==> src/rtl/prt_dptx_trn_pkg.sv <==
// Shared constants, training-pattern tables and helpers for the DP TX link-training pattern generator.
package prt_dptx_trn_pkg;

  typedef enum logic [2:0] {
    TPS_OFF = 3'd0,
    TPS_1   = 3'd1,
    TPS_2   = 3'd2,
    TPS_3   = 3'd3,
    TPS_4   = 3'd4
  } tps_t;

  // One link symbol as {k, dat}.
  typedef logic [8:0] sym_t;

  localparam logic [7:0] K28_5 = 8'hBC;
  localparam logic [7:0] D11_6 = 8'hCB;
  localparam logic [7:0] D10_2 = 8'h4A;

  localparam int unsigned SEQ_LEN = 10;

  localparam sym_t PRT_DPTX_TRN_TPS2 [SEQ_LEN] = '{
    {1'b1, K28_5}, {1'b0, D11_6}, {1'b1, K28_5}, {1'b0, D11_6}, {1'b0, D10_2},
    {1'b0, D10_2}, {1'b0, D10_2}, {1'b0, D10_2}, {1'b0, D10_2}, {1'b0, D10_2}
  };

  localparam sym_t PRT_DPTX_TRN_TPS3 [SEQ_LEN] = '{
    {1'b1, K28_5}, {1'b0, D10_2}, {1'b0, D11_6}, {1'b0, D10_2}, {1'b1, K28_5},
    {1'b0, D11_6}, {1'b0, D10_2}, {1'b0, D10_2}, {1'b0, D11_6}, {1'b0, D11_6}
  };

  // Sequence position advanced by n symbols, wrapping mid-word when needed.
  function automatic logic [3:0] idx_add(input logic [3:0] idx, input int unsigned n);
    int unsigned s;
    s = int'(idx) + n;
    return 4'(s % SEQ_LEN);
  endfunction

  function automatic tps_t tps_decode(input logic [2:0] v);
    return (v <= 3'd4) ? tps_t'(v) : TPS_OFF;
  endfunction

  function automatic logic [2:0] lanes_decode(input logic [2:0] v);
    return (v == 3'd1 || v == 3'd2 || v == 3'd4) ? v : 3'd1;
  endfunction

endpackage

==> src/rtl/prt_dptx_trn_lane.sv <==
// One lane of the training pattern generator: per-symbol source mux followed by the output register.
module prt_dptx_trn_lane
  import prt_dptx_trn_pkg::*;
#(
  parameter int P_SPL = 2
) (
  input  logic               clk_i,
  input  logic               rst_ni,
  input  logic [3:0]         idx_i,
  input  tps_t               tps_i,
  input  logic               active_i,
  input  logic               inj_i,
  input  logic [P_SPL-1:0]   lnk_k_i,
  input  logic [P_SPL*8-1:0] lnk_dat_i,
  input  logic [P_SPL-1:0]   scrm_k_i,
  input  logic [P_SPL*8-1:0] scrm_dat_i,
  output logic [P_SPL-1:0]   k_o,
  output logic [P_SPL*8-1:0] dat_o
);

  logic [P_SPL-1:0]   k_d, k_q;
  logic [P_SPL*8-1:0] dat_d, dat_q;
  sym_t               sym;

  always_comb begin
    k_d   = '0;
    dat_d = '0;
    sym   = '0;
    if (active_i) begin
      for (int j = 0; j < P_SPL; j++) begin
        case (tps_i)
          TPS_OFF: sym = {lnk_k_i[j], lnk_dat_i[j*8 +: 8]};
          TPS_1:   sym = {1'b0, D10_2};
          TPS_2:   sym = PRT_DPTX_TRN_TPS2[idx_add(idx_i, unsigned'(j))];
          TPS_3:   sym = PRT_DPTX_TRN_TPS3[idx_add(idx_i, unsigned'(j))];
          TPS_4:   sym = {scrm_k_i[j], scrm_dat_i[j*8 +: 8]};
          default: sym = '0;
        endcase
        k_d[j]          = sym[8];
        dat_d[j*8 +: 8] = sym[7:0];
      end
      // Injected error flips the LSB of symbol 0 only.
      if (inj_i) dat_d[7:0] = dat_d[7:0] ^ 8'h01;
    end
  end

  always_ff @(posedge clk_i or negedge rst_ni) begin
    if (!rst_ni) begin
      k_q   <= '0;
      dat_q <= '0;
    end else begin
      k_q   <= k_d;
      dat_q <= dat_d;
    end
  end

  assign k_o   = k_q;
  assign dat_o = dat_q;

endmodule

==> src/rtl/prt_dptx_trn.sv <==
// DP TX link-training pattern generator top: config register, shared index counter and lane array.
// Optional error injection port is enabled by defining PRT_DPTX_TRN_ERR_INJ_EN.
module prt_dptx_trn
  import prt_dptx_trn_pkg::*;
#(
  parameter int P_LANES = 4,
  parameter int P_SPL   = 2
) (
  input  logic                       CLK_IN,
  input  logic                       RST_IN,
  input  logic                       CFG_SET_IN,
  input  logic [2:0]                 CFG_TPS_IN,
  input  logic [2:0]                 CFG_LANES_IN,
  input  logic [P_LANES*P_SPL-1:0]   LNK_K_IN,
  input  logic [P_LANES*P_SPL*8-1:0] LNK_DAT_IN,
  input  logic [P_LANES*P_SPL-1:0]   SCRM_K_IN,
  input  logic [P_LANES*P_SPL*8-1:0] SCRM_DAT_IN,
`ifdef PRT_DPTX_TRN_ERR_INJ_EN
  input  logic                       STA_ERR_INJ_IN,
`endif
  output logic [P_LANES*P_SPL-1:0]   LNK_K_OUT,
  output logic [P_LANES*P_SPL*8-1:0] LNK_DAT_OUT,
  output logic [2:0]                 STA_TPS_OUT
);

  tps_t       tps_q, tps_d;
  logic [2:0] lanes_q, lanes_d;
  logic [3:0] idx_q, idx_d;
  logic       inj;

  always_comb begin
    tps_d   = tps_q;
    lanes_d = lanes_q;
    idx_d   = 4'd0;
    if (CFG_SET_IN) begin
      tps_d   = tps_decode(CFG_TPS_IN);
      lanes_d = lanes_decode(CFG_LANES_IN);
    end else if (tps_q == TPS_2 || tps_q == TPS_3) begin
      idx_d = idx_add(idx_q, unsigned'(P_SPL));
    end
  end

  always_ff @(posedge CLK_IN or negedge RST_IN) begin
    if (!RST_IN) begin
      tps_q   <= TPS_OFF;
      lanes_q <= 3'd1;
      idx_q   <= 4'd0;
    end else begin
      tps_q   <= tps_d;
      lanes_q <= lanes_d;
      idx_q   <= idx_d;
    end
  end

`ifdef PRT_DPTX_TRN_ERR_INJ_EN
  assign inj = STA_ERR_INJ_IN && (tps_q == TPS_1 || tps_q == TPS_2 || tps_q == TPS_3);
`else
  assign inj = 1'b0;
`endif

  generate
    for (genvar gi = 0; gi < P_LANES; gi++) begin : g_lane
      prt_dptx_trn_lane #(.P_SPL(P_SPL)) u_lane (
        .clk_i      (CLK_IN),
        .rst_ni     (RST_IN),
        .idx_i      (idx_q),
        .tps_i      (tps_q),
        .active_i   (gi < int'(lanes_q)),
        .inj_i      ((gi == 0) ? inj : 1'b0),
        .lnk_k_i    (LNK_K_IN[gi*P_SPL +: P_SPL]),
        .lnk_dat_i  (LNK_DAT_IN[gi*P_SPL*8 +: P_SPL*8]),
        .scrm_k_i   (SCRM_K_IN[gi*P_SPL +: P_SPL]),
        .scrm_dat_i (SCRM_DAT_IN[gi*P_SPL*8 +: P_SPL*8]),
        .k_o        (LNK_K_OUT[gi*P_SPL +: P_SPL]),
        .dat_o      (LNK_DAT_OUT[gi*P_SPL*8 +: P_SPL*8])
      );
    end
  endgenerate

  assign STA_TPS_OUT = tps_q;

endmodule

==> config.mk <==
export PLATFORM = asap7
export DESIGN_NAME = prt_dptx_trn
export DESIGN_NICKNAME = d
export VERILOG_FILES = /design/src/rtl/prt_dptx_trn_pkg.sv /design/src/rtl/prt_dptx_trn_lane.sv /design/src/rtl/prt_dptx_trn.sv
export SDC_FILE = /design/constraint.sdc
export NUM_CORES = 1
export LEC_CHECK = 0
export ABC_AREA = 1
export ABC_CLOCK_PERIOD_IN_PS = 310
export BUFFER_PORTS_ARGS = -buffer_cell BUFx2_ASAP7_75t_R
export CORE_MARGIN = 1
export CORE_UTILIZATION = 49
export CORNER = TC
export CTS_CLUSTER_DIAMETER = 15
export DETAILED_ROUTE_END_ITERATION = 7
export PLACE_DENSITY = 0.84
export SLEW_MARGIN = 25
export SYNTH_ARGS = -nofsm -noshare
export SYNTH_HDL_FRONTEND = slang
export SYNTH_SLANG_ARGS = --single-unit
==> constraint.sdc <==
# times in ps, capacitances in fF
create_clock -name CLK_IN -period 310 [get_ports CLK_IN]
set_input_delay 62 -clock CLK_IN [delete_from_list [all_inputs] [get_ports CLK_IN]]
set_output_delay 62 -clock CLK_IN [all_outputs]
set_load 2 [all_outputs]
==> results of run 1 <==
-- final cells by class --
cell class                 count  area (um^2)
sequential                    81        30.71
inverter                     100        4.520
fill                         639        38.80
multi-input combinational    224        24.82
tie                           81        3.543
timing repair buffer         241        18.18
clock buffer                  15        1.983
tap                           82        2.391
-- final timing paths --
kind | endpoint | slack, ps | cells past startpoint
min in group CLK_IN | g_lane[2].u_lane.dat_o[3]$_DFF_PN0_ | 15 | 3
max in group asynchronous | lanes_q[0]$_DFFE_PN1P_ | 211 | 2
max reg2reg | g_lane[3].u_lane.dat_o[5]$_DFF_PN0_ | 13 | 6
min reg2reg | lanes_q[1]$_DFFE_PN0P_ | 59 | 1
max | g_lane[3].u_lane.dat_o[5]$_DFF_PN0_ | 13 | 6
min | g_lane[1].u_lane.dat_o[3]$_DFF_PN0_ | 4 | 1
-- metrics by stage --
stage | instance area [um^2] | hold slack, ps | power, W | setup slack, ps
2_1_floorplan | 66.24 | 35.33 | 0.0004003 | 54.39
3_3_place_gp | 84.16 | 59.48 | 0.0004801 | 26.11
3_5_place_dp | 84.16 | 60.00 | 0.0004838 | 16.53
4_1_cts | 86.14 | 5.452 | 0.0006973 | 13.07
5_1_grt | 86.14 | 3.549 | 0.0007198 | 4.288
6_report | 86.14 | 4.106 | 0.0006954 | 13.46
-- cell usage after synthesis (3+ instances only) --
cell type,instances
INVx1,96
DFFASRHQNx1,81
AOI21x1,44
AOI22x1,36
NAND2x1,29
NOR2x1,25
AND2x2,20
AO21x1,18
BUFx2,14
AO22x1,12
AND3x1,8
OAI21x1,8
AOI221x1,4
OA21x2,4
OR3x1,4
BUFx12f,3
BUFx6f,3
INVx2,3
NAND3x1,3
NOR2x2,3
-- layout by cell type, fill, tap and decap left out, types with 12 or more instances in the layout --
master / count
BUFx2: 228
INVx1: 96
DFFASRHQNx1: 81
TIEHIx1: 81
AOI21x1: 44
AOI22x1: 36
NAND2x1: 29
NOR2x1: 25
AND2x2: 20
AO21x1: 18
AO22x1: 12
-- sequential cells by signal (all words and copies together), names as in the netlist --
name                 cells
idx_q                    3
lanes_q                  3
STA_TPS_OUT              3
g_lane.u_lane.dat_o     64
g_lane.u_lane.k_o        8
-- power breakdown --
part	internal, W	total [W]	switching (W)	leakage, nW
sequential	0.000237	0.000246	0.00000915	12.4
combinational	0.0000975	0.000230	0.000133	44.2
clock	0.000120	0.000219	0.0000991	2.61
total	0.000454	0.000695	0.000241	59.2
-- worst reg2reg max path: stages, from the launching register on --
cell         delay, ps
DFFASRHQNx1         77
NAND2x1             61
NOR2x1              38
BUFx6f              33
BUFx6f              34
AOI22x1             32
AOI21x1             14
-- layer usage --
layer / vias to the layer above / track usage [%] / part of all wire [%]
M1: 1909 / - / -
M2: 2542 / 20.76 / 31
M3: 441 / 21.33 / 48
M4: 140 / 3.446 / 12
M5: 0 / 5.844 / 9.0
M6: 0 / 0 / 0
M7: - / 0 / 0
-- cell families (layout without fill, tap and decap cells) --
kind of cell | Yosys count | count (layout)
buffers and inverters | 124 | 356
other | 1 | 81
DFF | 81 | 81
AOI/OAI and AO/OA | 128 | 128
and+or+nand+nor | 96 | 96
==> metrics.yaml, run 1 <==
status: "completed"
yosys.cell_types.count: 28
ys_seq_elements: 81
cts_setup_buffers: 0
antenna_cells: 0
setup_viol: 0
core_um2: 124.9
fin_cells: 824
cts_resized: 0
ios: 228
cts_buffers: 9
utilization_pct: 68.95
place_inst: 809
synthAdderAreaFrac_pct: 0
rsz0062_at_grt: "no"
synthXorXnorAreaFrac_pct: 0
clkLatencyLatePin_ps: 63
grtUsageTotal_pct: 10.40
m4_length_um: 179
ys.flop_type: "DFFASRHQNx1"
nNetsFinal: 891
crit_arrival_ps: 352
grt_pass1_vias: 5025
period_share_pct: 95.66
critPathBufInv: 2
portBuffers: 227
wire_per_inst_um: 1.820
vdd_drop_max_mv: 5.257
path_cells: "NAND2x1 -> NOR2x1 -> BUFx6f -> BUFx6f -> AOI22x1 -> AOI21x1"
clock_sinks: 81
yosysTopAreaCellShare_pct: 48.94
path_class: "reg2reg"
avgSynthCellArea_um2: 0.1459
grt-ovfl-total: 0
async_reset_ff_share_pct: 100.0
tightest_slew_ps: 102.1
die_w_um: 13.32
routed_via_density: 6.107
hold_violations: 0
slew_headroom_pct: 68.09
cts_tree: "built"
postCtsHoldBufs: 0
syn_area_um2: 62.74
max_cap_viol_count: 0
cp.required_ps: 366
fin_tns_setup_ps: 0
grt_pass1_wl_um: 2347
synth_area_leaders: "DFFASRHQNx1 49%, AOI22x1 8.4%, AOI21x1 8.2%"
end_kind: "flop"
routed_wl_um: 1500
crit_start: "STA_TPS_OUT[0]$_DFFE_PN0P_"
synth_comb_area_leader: "compound AO/OA/AOI/OAI gates"
cpMostUsedCell: "BUFx6f"
yosys.area_share.simple_pct: 14.18
clockRootBuffer: "BUFx4"
post-synth-top-area-cell: "DFFASRHQNx1"
synthCells: 430
clkTransAtPathRegs_ps: 25
hp-class: "in2async"
cp_max_fo: 22
report.final.slew_viol_count: 0
drt_iter0_drc: 81
cpMaxStageDelayCell: "DFFASRHQNx1"
ant_nets: 0
max_stage_delay_ps: 77
yosysWarningCount: 1
synth_compound_area_share_pct: 25.38
fmax_mhz: 3372
gp_congestion: 0.5456
num_rows: 41
cp-start-kind: "flop"
yosysSeqAreaShare_pct: 48.94
regToRegStartpoint: "STA_TPS_OUT[0]$_DFFE_PN0P_"
dr_total_vias: 5032
path_delay_family: "simple AND/OR/NAND/NOR gates"
chipHeight_um: 13.32
clockBufferDepth: 2
dp_hpwl_um: 1231
drive_gt1_share_pct: 39.08
die_area_um2: 177.3
period_minus_slack_ps: 296.5
start_util_pct: 50.22
finClkSkew_ps: 4.599
power_density_nw_per_um2: 8073
drtPass1Iterations: 4
area_growth_pct: 37.30
drt-m2-wl_um: 466
htree_num_levels: 3
grt_max_degree: 50
leakage_nw: 59.18
drc_errors: 0
wl_m3_um: 718
Power figures use the tool's default switching activity.
==> run 2: changes to the inputs <==
- ABC_AREA: 1 -> not set
==> run 2 against run 1 <==
Against the previous run: power shrank 3.5%; register-to-register slack gained 22 ps; setup slack gained 0.27 ps; clock power shrank 7%; combinational power shrank 4%; critical path depth shrank 3; sequential power is essentially flat; via count grew 1.5%.
==> metrics.yaml, run 2 <==
crit_start: "STA_TPS_OUT[2]$_DFFE_PN0P_"
finClkSkew_ps: 3.745  # -0.8541 ps
crit_arrival_ps: 234  # -118 ps
num_rows: 41  # unchanged
yosysMostFrequentCell: "INVx1"
largest_register_ffs: 64  # unchanged
synthCells: 419  # -2.6%
synth.top_cells.by_count: "82 x INVx1, 81 x DFFASRHQNx1, 28 x AO22x1"
die_w_um: 13.24  # -0.59%
wire_per_inst_um: 1.918  # +5.4%
ys_seq_elements: 81  # unchanged
switchingPower_w: 0.0002327  # -3.4%
setup_viol: 0  # unchanged
cp-start-kind: "flop"
dp_hpwl_um: 1266  # +2.8%
ios: 228  # unchanged
power.internal_w: 0.0004381  # -3.6%
yosysWarningCount: 1  # unchanged
antenna_cells: 0  # unchanged
cts_resized: 0  # unchanged
drc_errors: 0  # unchanged
cp-endpoint: "STA_TPS_OUT[2]"
rrSetupSlack_ps: 36  # +22 ps
p_seq_share_pct: 36.8  # +1.4 points
period_minus_slack_ps: 296.3  # -0.2687 ps
routed_via_density: 6.311  # +3.4%
clockPowerShare_pct: 30.4  # -1.1 points
gp_congestion: 0.5870  # +7.6%
place_ws_ps: 38.30  # +21.77 ps
path_class: "reg2out"
period_share_pct: 95.57  # about the same
yosys.cell_types.count: 30  # +7.1%
grtUsageTotal_pct: 10.75  # +0.35 points
cts_buffers: 9  # unchanged
end_kind: "primary output"
vdd_drop_max_mv: 4.426  # -16%
final_common_cell: "BUFx2"
portBuffers: 227  # unchanged
synth_area_leaders: "DFFASRHQNx1 50%, AO22x1 5.9%, INVx1 5.8%"
hold_violations: 0  # unchanged
cts_setup_buffers: 0  # unchanged
ant_nets: 0  # unchanged
hp-class: "in2async"
fin_tns_setup_ps: 0  # unchanged
avgSynthCellArea_um2: 0.1477  # +1.2%
grt_pass1_vias: 5051  # +0.52%
leakage_nw: 58.83  # -0.60%
ff2ff_path_depth: 5  # -1
rsz0062_at_grt: "no"
status: "completed"
htree_num_levels: 3  # unchanged
slew_headroom_pct: 58.39  # -9.7 points
clkLatencyLatePin_ps: 63  # about the same
clock_sinks: 81  # unchanged
postCtsHoldBufs: 0  # unchanged
clockRootBuffer: "BUFx4"
grt_pass1_wl_um: 2412  # +2.8%
drtPass1Iterations: 3  # -1
start_util_pct: 50.01  # -0.21 points
core_um2: 123.7  # -0.96%
rr_endpoint: "g_lane[2].u_lane.dat_o[2]$_DFF_PN0_"
cts_tree: "built"
routed_wl_um: 1552  # +3.5%
report.final.slew_viol_count: 0  # unchanged
area_growth_pct: 37.37  # about the same
max_cap_viol_count: 0  # unchanged
cp_max_fo: 24  # +9.1%
nFillCells: 652  # +2.0%
post-synth-top-area-cell: "DFFASRHQNx1"
drt_iter0_drc: 117  # +44%
clkTransAtPathRegs_ps: 26  # about the same
power_density_nw_per_um2: 7892  # -2.2%
syn_area_um2: 61.88  # -1.4%
die_area_um2: 175.2  # -1.2%
cp.required_ps: 248  # -118 ps
chipHeight_um: 13.24  # -0.59%
clockBufferDepth: 2  # unchanged
mostFrequentLayoutCells: "228 x BUFx2, 82 x INVx1, 81 x DFFASRHQNx1, 81 x TIEHIx1, 28 x AO22x1"
dr_total_vias: 5106  # +1.5%
regToRegStartpoint: "idx_q[1]$_DFFE_PN0P_"
tightest_slew_ps: 133.1  # +31.04 ps
pwr-share-comb_pct: 32.8  # -0.3 points
yosysTopAreaCellShare_pct: 49.62  # +0.68 points
sw_frac_of_total_pct: 34.69  # about the same
drive_gt1_share_pct: 43.74  # +4.7 points
grt_max_degree: 49  # -2.0%
async_reset_ff_share_pct: 100.0  # unchanged
yosysSeqAreaShare_pct: 49.62  # +0.68 points
fmax_mhz: 3375  # about the same
grt-ovfl-total: 0  # unchanged
setup_ws_ps: 13.73  # +0.2687 ps
ys.flop_type: "DFFASRHQNx1"
nNetsFinal: 875  # -1.8%
[run 2: area by class of cell]
type / instances / area [um^2] / share of cell area (%)
clock buffers: 13 / 1.604 / 1.887
inverters: 85 / 3.762 / 4.425
tie cells: 81 / 3.543 / 4.168
well taps: 82 / 2.391 / 2.813
repair buffers: 243 / 18.06 / 21.25
multi-input cells: 221 / 24.70 / 29.06
flip-flops and latches: 81 / 30.71 / 36.12
clock inverters: 3 / 0.2333 / 0.2744
[run 2: worst min-delay path by stage]
stage                                                      to  slack, ps
final                     g_lane[2].u_lane.dat_o[2]$_DFF_PN0_         11
after global routing      g_lane[2].u_lane.dat_o[2]$_DFF_PN0_         12
after CTS                 g_lane[2].u_lane.dat_o[2]$_DFF_PN0_         14
after detailed placement               lanes_q[0]$_DFFE_PN1P_         68
after global placement                 lanes_q[0]$_DFFE_PN1P_         67
after floorplan                        lanes_q[0]$_DFFE_PN1P_         35
[run 2: logic make-up (layout without fill, tap and decap cells)]
group                    count (synthesis)  in the layout  share of synthesized area (%)
AND/OR/NAND/NOR                         86             86                          12.37
adder cells (fa/ha/maj)                  1              1                         0.2121
other                                    1             81                        0.07069
buffers and inverters                  116            344                          10.39
AO/OA/AOI/OAI                          132            132                          26.81
flip-flops                              81             81                          49.62
XOR/XNOR                                 2              2                         0.5184
[run 2: power by group through the flow]
stage | Combinational, W | Sequential [W] | Clock (W)
2_1_floorplan | 0.000141 | 0.000252 | 0
3_3_place_gp | 0.000216 | 0.000253 | 0
3_5_place_dp | 0.000220 | 0.000254 | 0
4_1_cts | 0.000220 | 0.000247 | 0.000205
5_1_grt | 0.000231 | 0.000248 | 0.000215
6_report | 0.000220 | 0.000247 | 0.000204
[run 2: per-layer routing]
metal  routed length (um)  vias up  GRT usage, %
M7                      0        -             0
M6                      0        0             0
M5                    171        0         7.506
M4                    161      164         2.968
M3                    755      418         21.08
M2                    463     2601         21.91
M1                      -     1923             -
[run 2: stage by stage]
stage | total power (W) | hold slack [ps] | instance area [um^2] | utilization (%) | instances
final | 0.0006708 | 10.88 | 85.00 | 68.69 | 809
after global routing | 0.0006948 | 11.80 | 85.00 | 68.69 | 809
after CTS | 0.0006721 | 13.65 | 85.00 | 68.69 | 809
after detailed placement | 0.0004733 | 68.43 | 83.16 | 67.21 | 793
after global placement | 0.0004696 | 67.12 | 83.16 | 67.21 | 793
after floorplan | 0.0003926 | 35.33 | 65.38 | - | 499
[run 2: critical path, stage by stage (launching register included)]
cell         delay [ps]
DFFASRHQNx1          68
INVx1                20
BUFx3                43
BUFx2                34
==> run 3: changes to the inputs <==
--- a/constraint.sdc
+++ b/constraint.sdc
@@ -3,3 +3,3 @@
 set_input_delay 62 -clock CLK_IN [delete_from_list [all_inputs] [get_ports CLK_IN]]
 set_output_delay 62 -clock CLK_IN [all_outputs]
-set_load 2 [all_outputs]
+set_load 5 [all_outputs]
==> run 3 against run 2 <==
Against the previous run: power is 4.6% higher; die area unchanged; highest routed layer unchanged; critical path depth unchanged; largest power group is now combinational logic; cell count unchanged.
==> metrics.yaml, run 3 (synthesis gave the netlist of run 2 again) <==
fin_tns_setup_ps: 0  # unchanged
seq_area_um2: 30.71  # unchanged
cts_tree: "built"
dp_hpwl_um: 1266  # unchanged
cp-start-kind: "flop"
gp_congestion: 0.5870  # unchanged
drt_iter0_drc: 124  # +6.0%
clockRootBuffer: "BUFx4"
mostFrequentLayoutCells: "228 x BUFx2, 82 x INVx1, 81 x DFFASRHQNx1, 81 x TIEHIx1, 28 x AO22x1"
largest_register_ffs: 64  # unchanged
ant_nets: 0  # unchanged
period_minus_slack_ps: 295.5  # -0.7952 ps
period_share_pct: 95.32  # -0.26 points
drc_errors: 0  # unchanged
drtPass1Iterations: 3  # unchanged
cts_buffers: 9  # unchanged
power_density_nw_per_um2: 8250  # +4.5%
regToRegStartpoint: "idx_q[1]$_DFFE_PN0P_"
die_w_um: 13.24  # unchanged
antenna_cells: 0  # unchanged
clkLatencyLatePin_ps: 63  # about the same
setup_viol: 0  # unchanged
portBuffers: 227  # unchanged
grt_pass1_vias: 5051  # unchanged
htree_num_levels: 3  # unchanged
area_growth_pct: 37.42  # about the same
crit_arrival_ps: 233  # about the same
p_total_w: 0.0007015  # +4.6%
max_cap_viol_count: 0  # unchanged
vdd_drop_max_mv: 4.585  # +3.6%
timing.hold.ws_ps: 11.09  # +0.2119 ps
grt-ovfl-total: 0  # unchanged
leakage_nw: 58.89  # about the same
path_class: "reg2out"
rsz0062_at_grt: "no"
routed_via_density: 6.350  # +0.61%
routed_wl_um: 1557  # +0.32%
postCtsHoldBufs: 0  # unchanged
postPlaceCellArea_um2: 83.16  # unchanged
rr_endpoint: "g_lane[2].u_lane.dat_o[2]$_DFF_PN0_"
ios: 228  # unchanged
chipHeight_um: 13.24  # unchanged
utilization_pct: 68.72  # about the same
status: "completed"
die_area_um2: 175.2  # unchanged
start_util_pct: 50.01  # unchanged
wire_per_inst_um: 1.925  # +0.32%
finClkSkew_ps: 3.773  # +0.02891 ps
core_um2: 123.7  # unchanged
final_common_cell: "BUFx2"
nFillCells: 651  # -0.15%
num_rows: 41  # unchanged
end_kind: "primary output"
fmax_mhz: 3384  # +0.27%
nNetsFinal: 875  # unchanged
grt_max_degree: 49  # unchanged
grt_pass1_wl_um: 2412  # unchanged
clkTransAtPathRegs_ps: 26  # about the same
cp.required_ps: 248  # about the same
hp-class: "in2async"
tightest_slew_ps: 133.1  # -0.003876 ps
slew_headroom_pct: 58.39  # about the same
rrSetupSlack_ps: 34  # -2 ps
final_area_um2: 85.03  # about the same
hold_violations: 0  # unchanged
clockBufferDepth: 2  # unchanged
drive_gt1_share_pct: 43.74  # unchanged
ff2ff_path_depth: 5  # unchanged
clock_sinks: 81  # unchanged
report.final.slew_viol_count: 0  # unchanged
cp_max_fo: 24  # unchanged
grtUsageTotal_pct: 10.75  # unchanged
multi_input_area_um2: 24.70  # unchanged
dr_total_vias: 5137  # +0.61%
==> run 3: cell count changes in the layout (fill, tap and decap cells not counted) <==
| cell | previous run | this run |
|---|---|---|
| BUFx3 | 14 | 13 |
| BUFx4f | 0 | 1 |
==> run 3: cell type report <==
cell class / count / area share [%]
clock buffer: 13 / 1.886
clock inverter: 3 / 0.2743
inverter: 85 / 4.424
multi-input combinational: 221 / 29.05
sequential: 81 / 36.11
tap: 82 / 2.812
tie: 81 / 4.167
timing repair buffer: 243 / 21.28
==> run 3: worst max-delay path, cell delays in order, from the launching register on <==
cell	delay, ps
DFFASRHQNx1	68
INVx1	22
BUFx4f	38
BUFx2	38
==> run 3: metal layers <==
metal	global-route usage [%]	vias to the layer above	routed length, um
M1	-	1923	-
M3	21.08	442	755
M6	0	0	0
M5	7.506	0	172
M7	0	-	0
M4	2.968	166	164
M2	21.91	2606	465
==> run 3: worst max path at each step <==
stage / from / endpoint / depth (start not counted)
final: STA_TPS_OUT[2]$_DFFE_PN0P_ / STA_TPS_OUT[2] / 3
after global routing: STA_TPS_OUT[2]$_DFFE_PN0P_ / STA_TPS_OUT[2] / 3
after CTS: STA_TPS_OUT[2]$_DFFE_PN0P_ / STA_TPS_OUT[2] / 3
after detailed placement: idx_q[1]$_DFFE_PN0P_ / g_lane[3].u_lane.dat_o[5]$_DFF_PN0_ / 5
after global placement: idx_q[1]$_DFFE_PN0P_ / g_lane[2].u_lane.dat_o[2]$_DFF_PN0_ / 5
after floorplan: idx_q[1]$_DFFE_PN0P_ / g_lane[3].u_lane.dat_o[2]$_DFF_PN0_ / 6
==> run 3: through the flow <==
stage / setup slack, ps / std cells
after floorplan: 51.36 / 499
after global placement: 45.88 / 793
after detailed placement: 38.30 / 793
after CTS: 8.955 / 809
after global routing: 5.662 / 809
final: 14.52 / 809
==> run 3: power by group <==
part | internal (W) | switching [W]
logic | 0.000102 | 0.000149
registers | 0.000237 | 0.00000995
clock network | 0.0000998 | 0.000104
==> run 3: timing repair <==
| item | 4_1_cts | 5_1_grt |
|---|---|---|
| endpoints found under the hold margin | 0 | 0 |
| endpoints found under the setup margin | 0 | 1 |
| resized for setup | 0 | 1 |
| setup buffers | 0 | 0 |
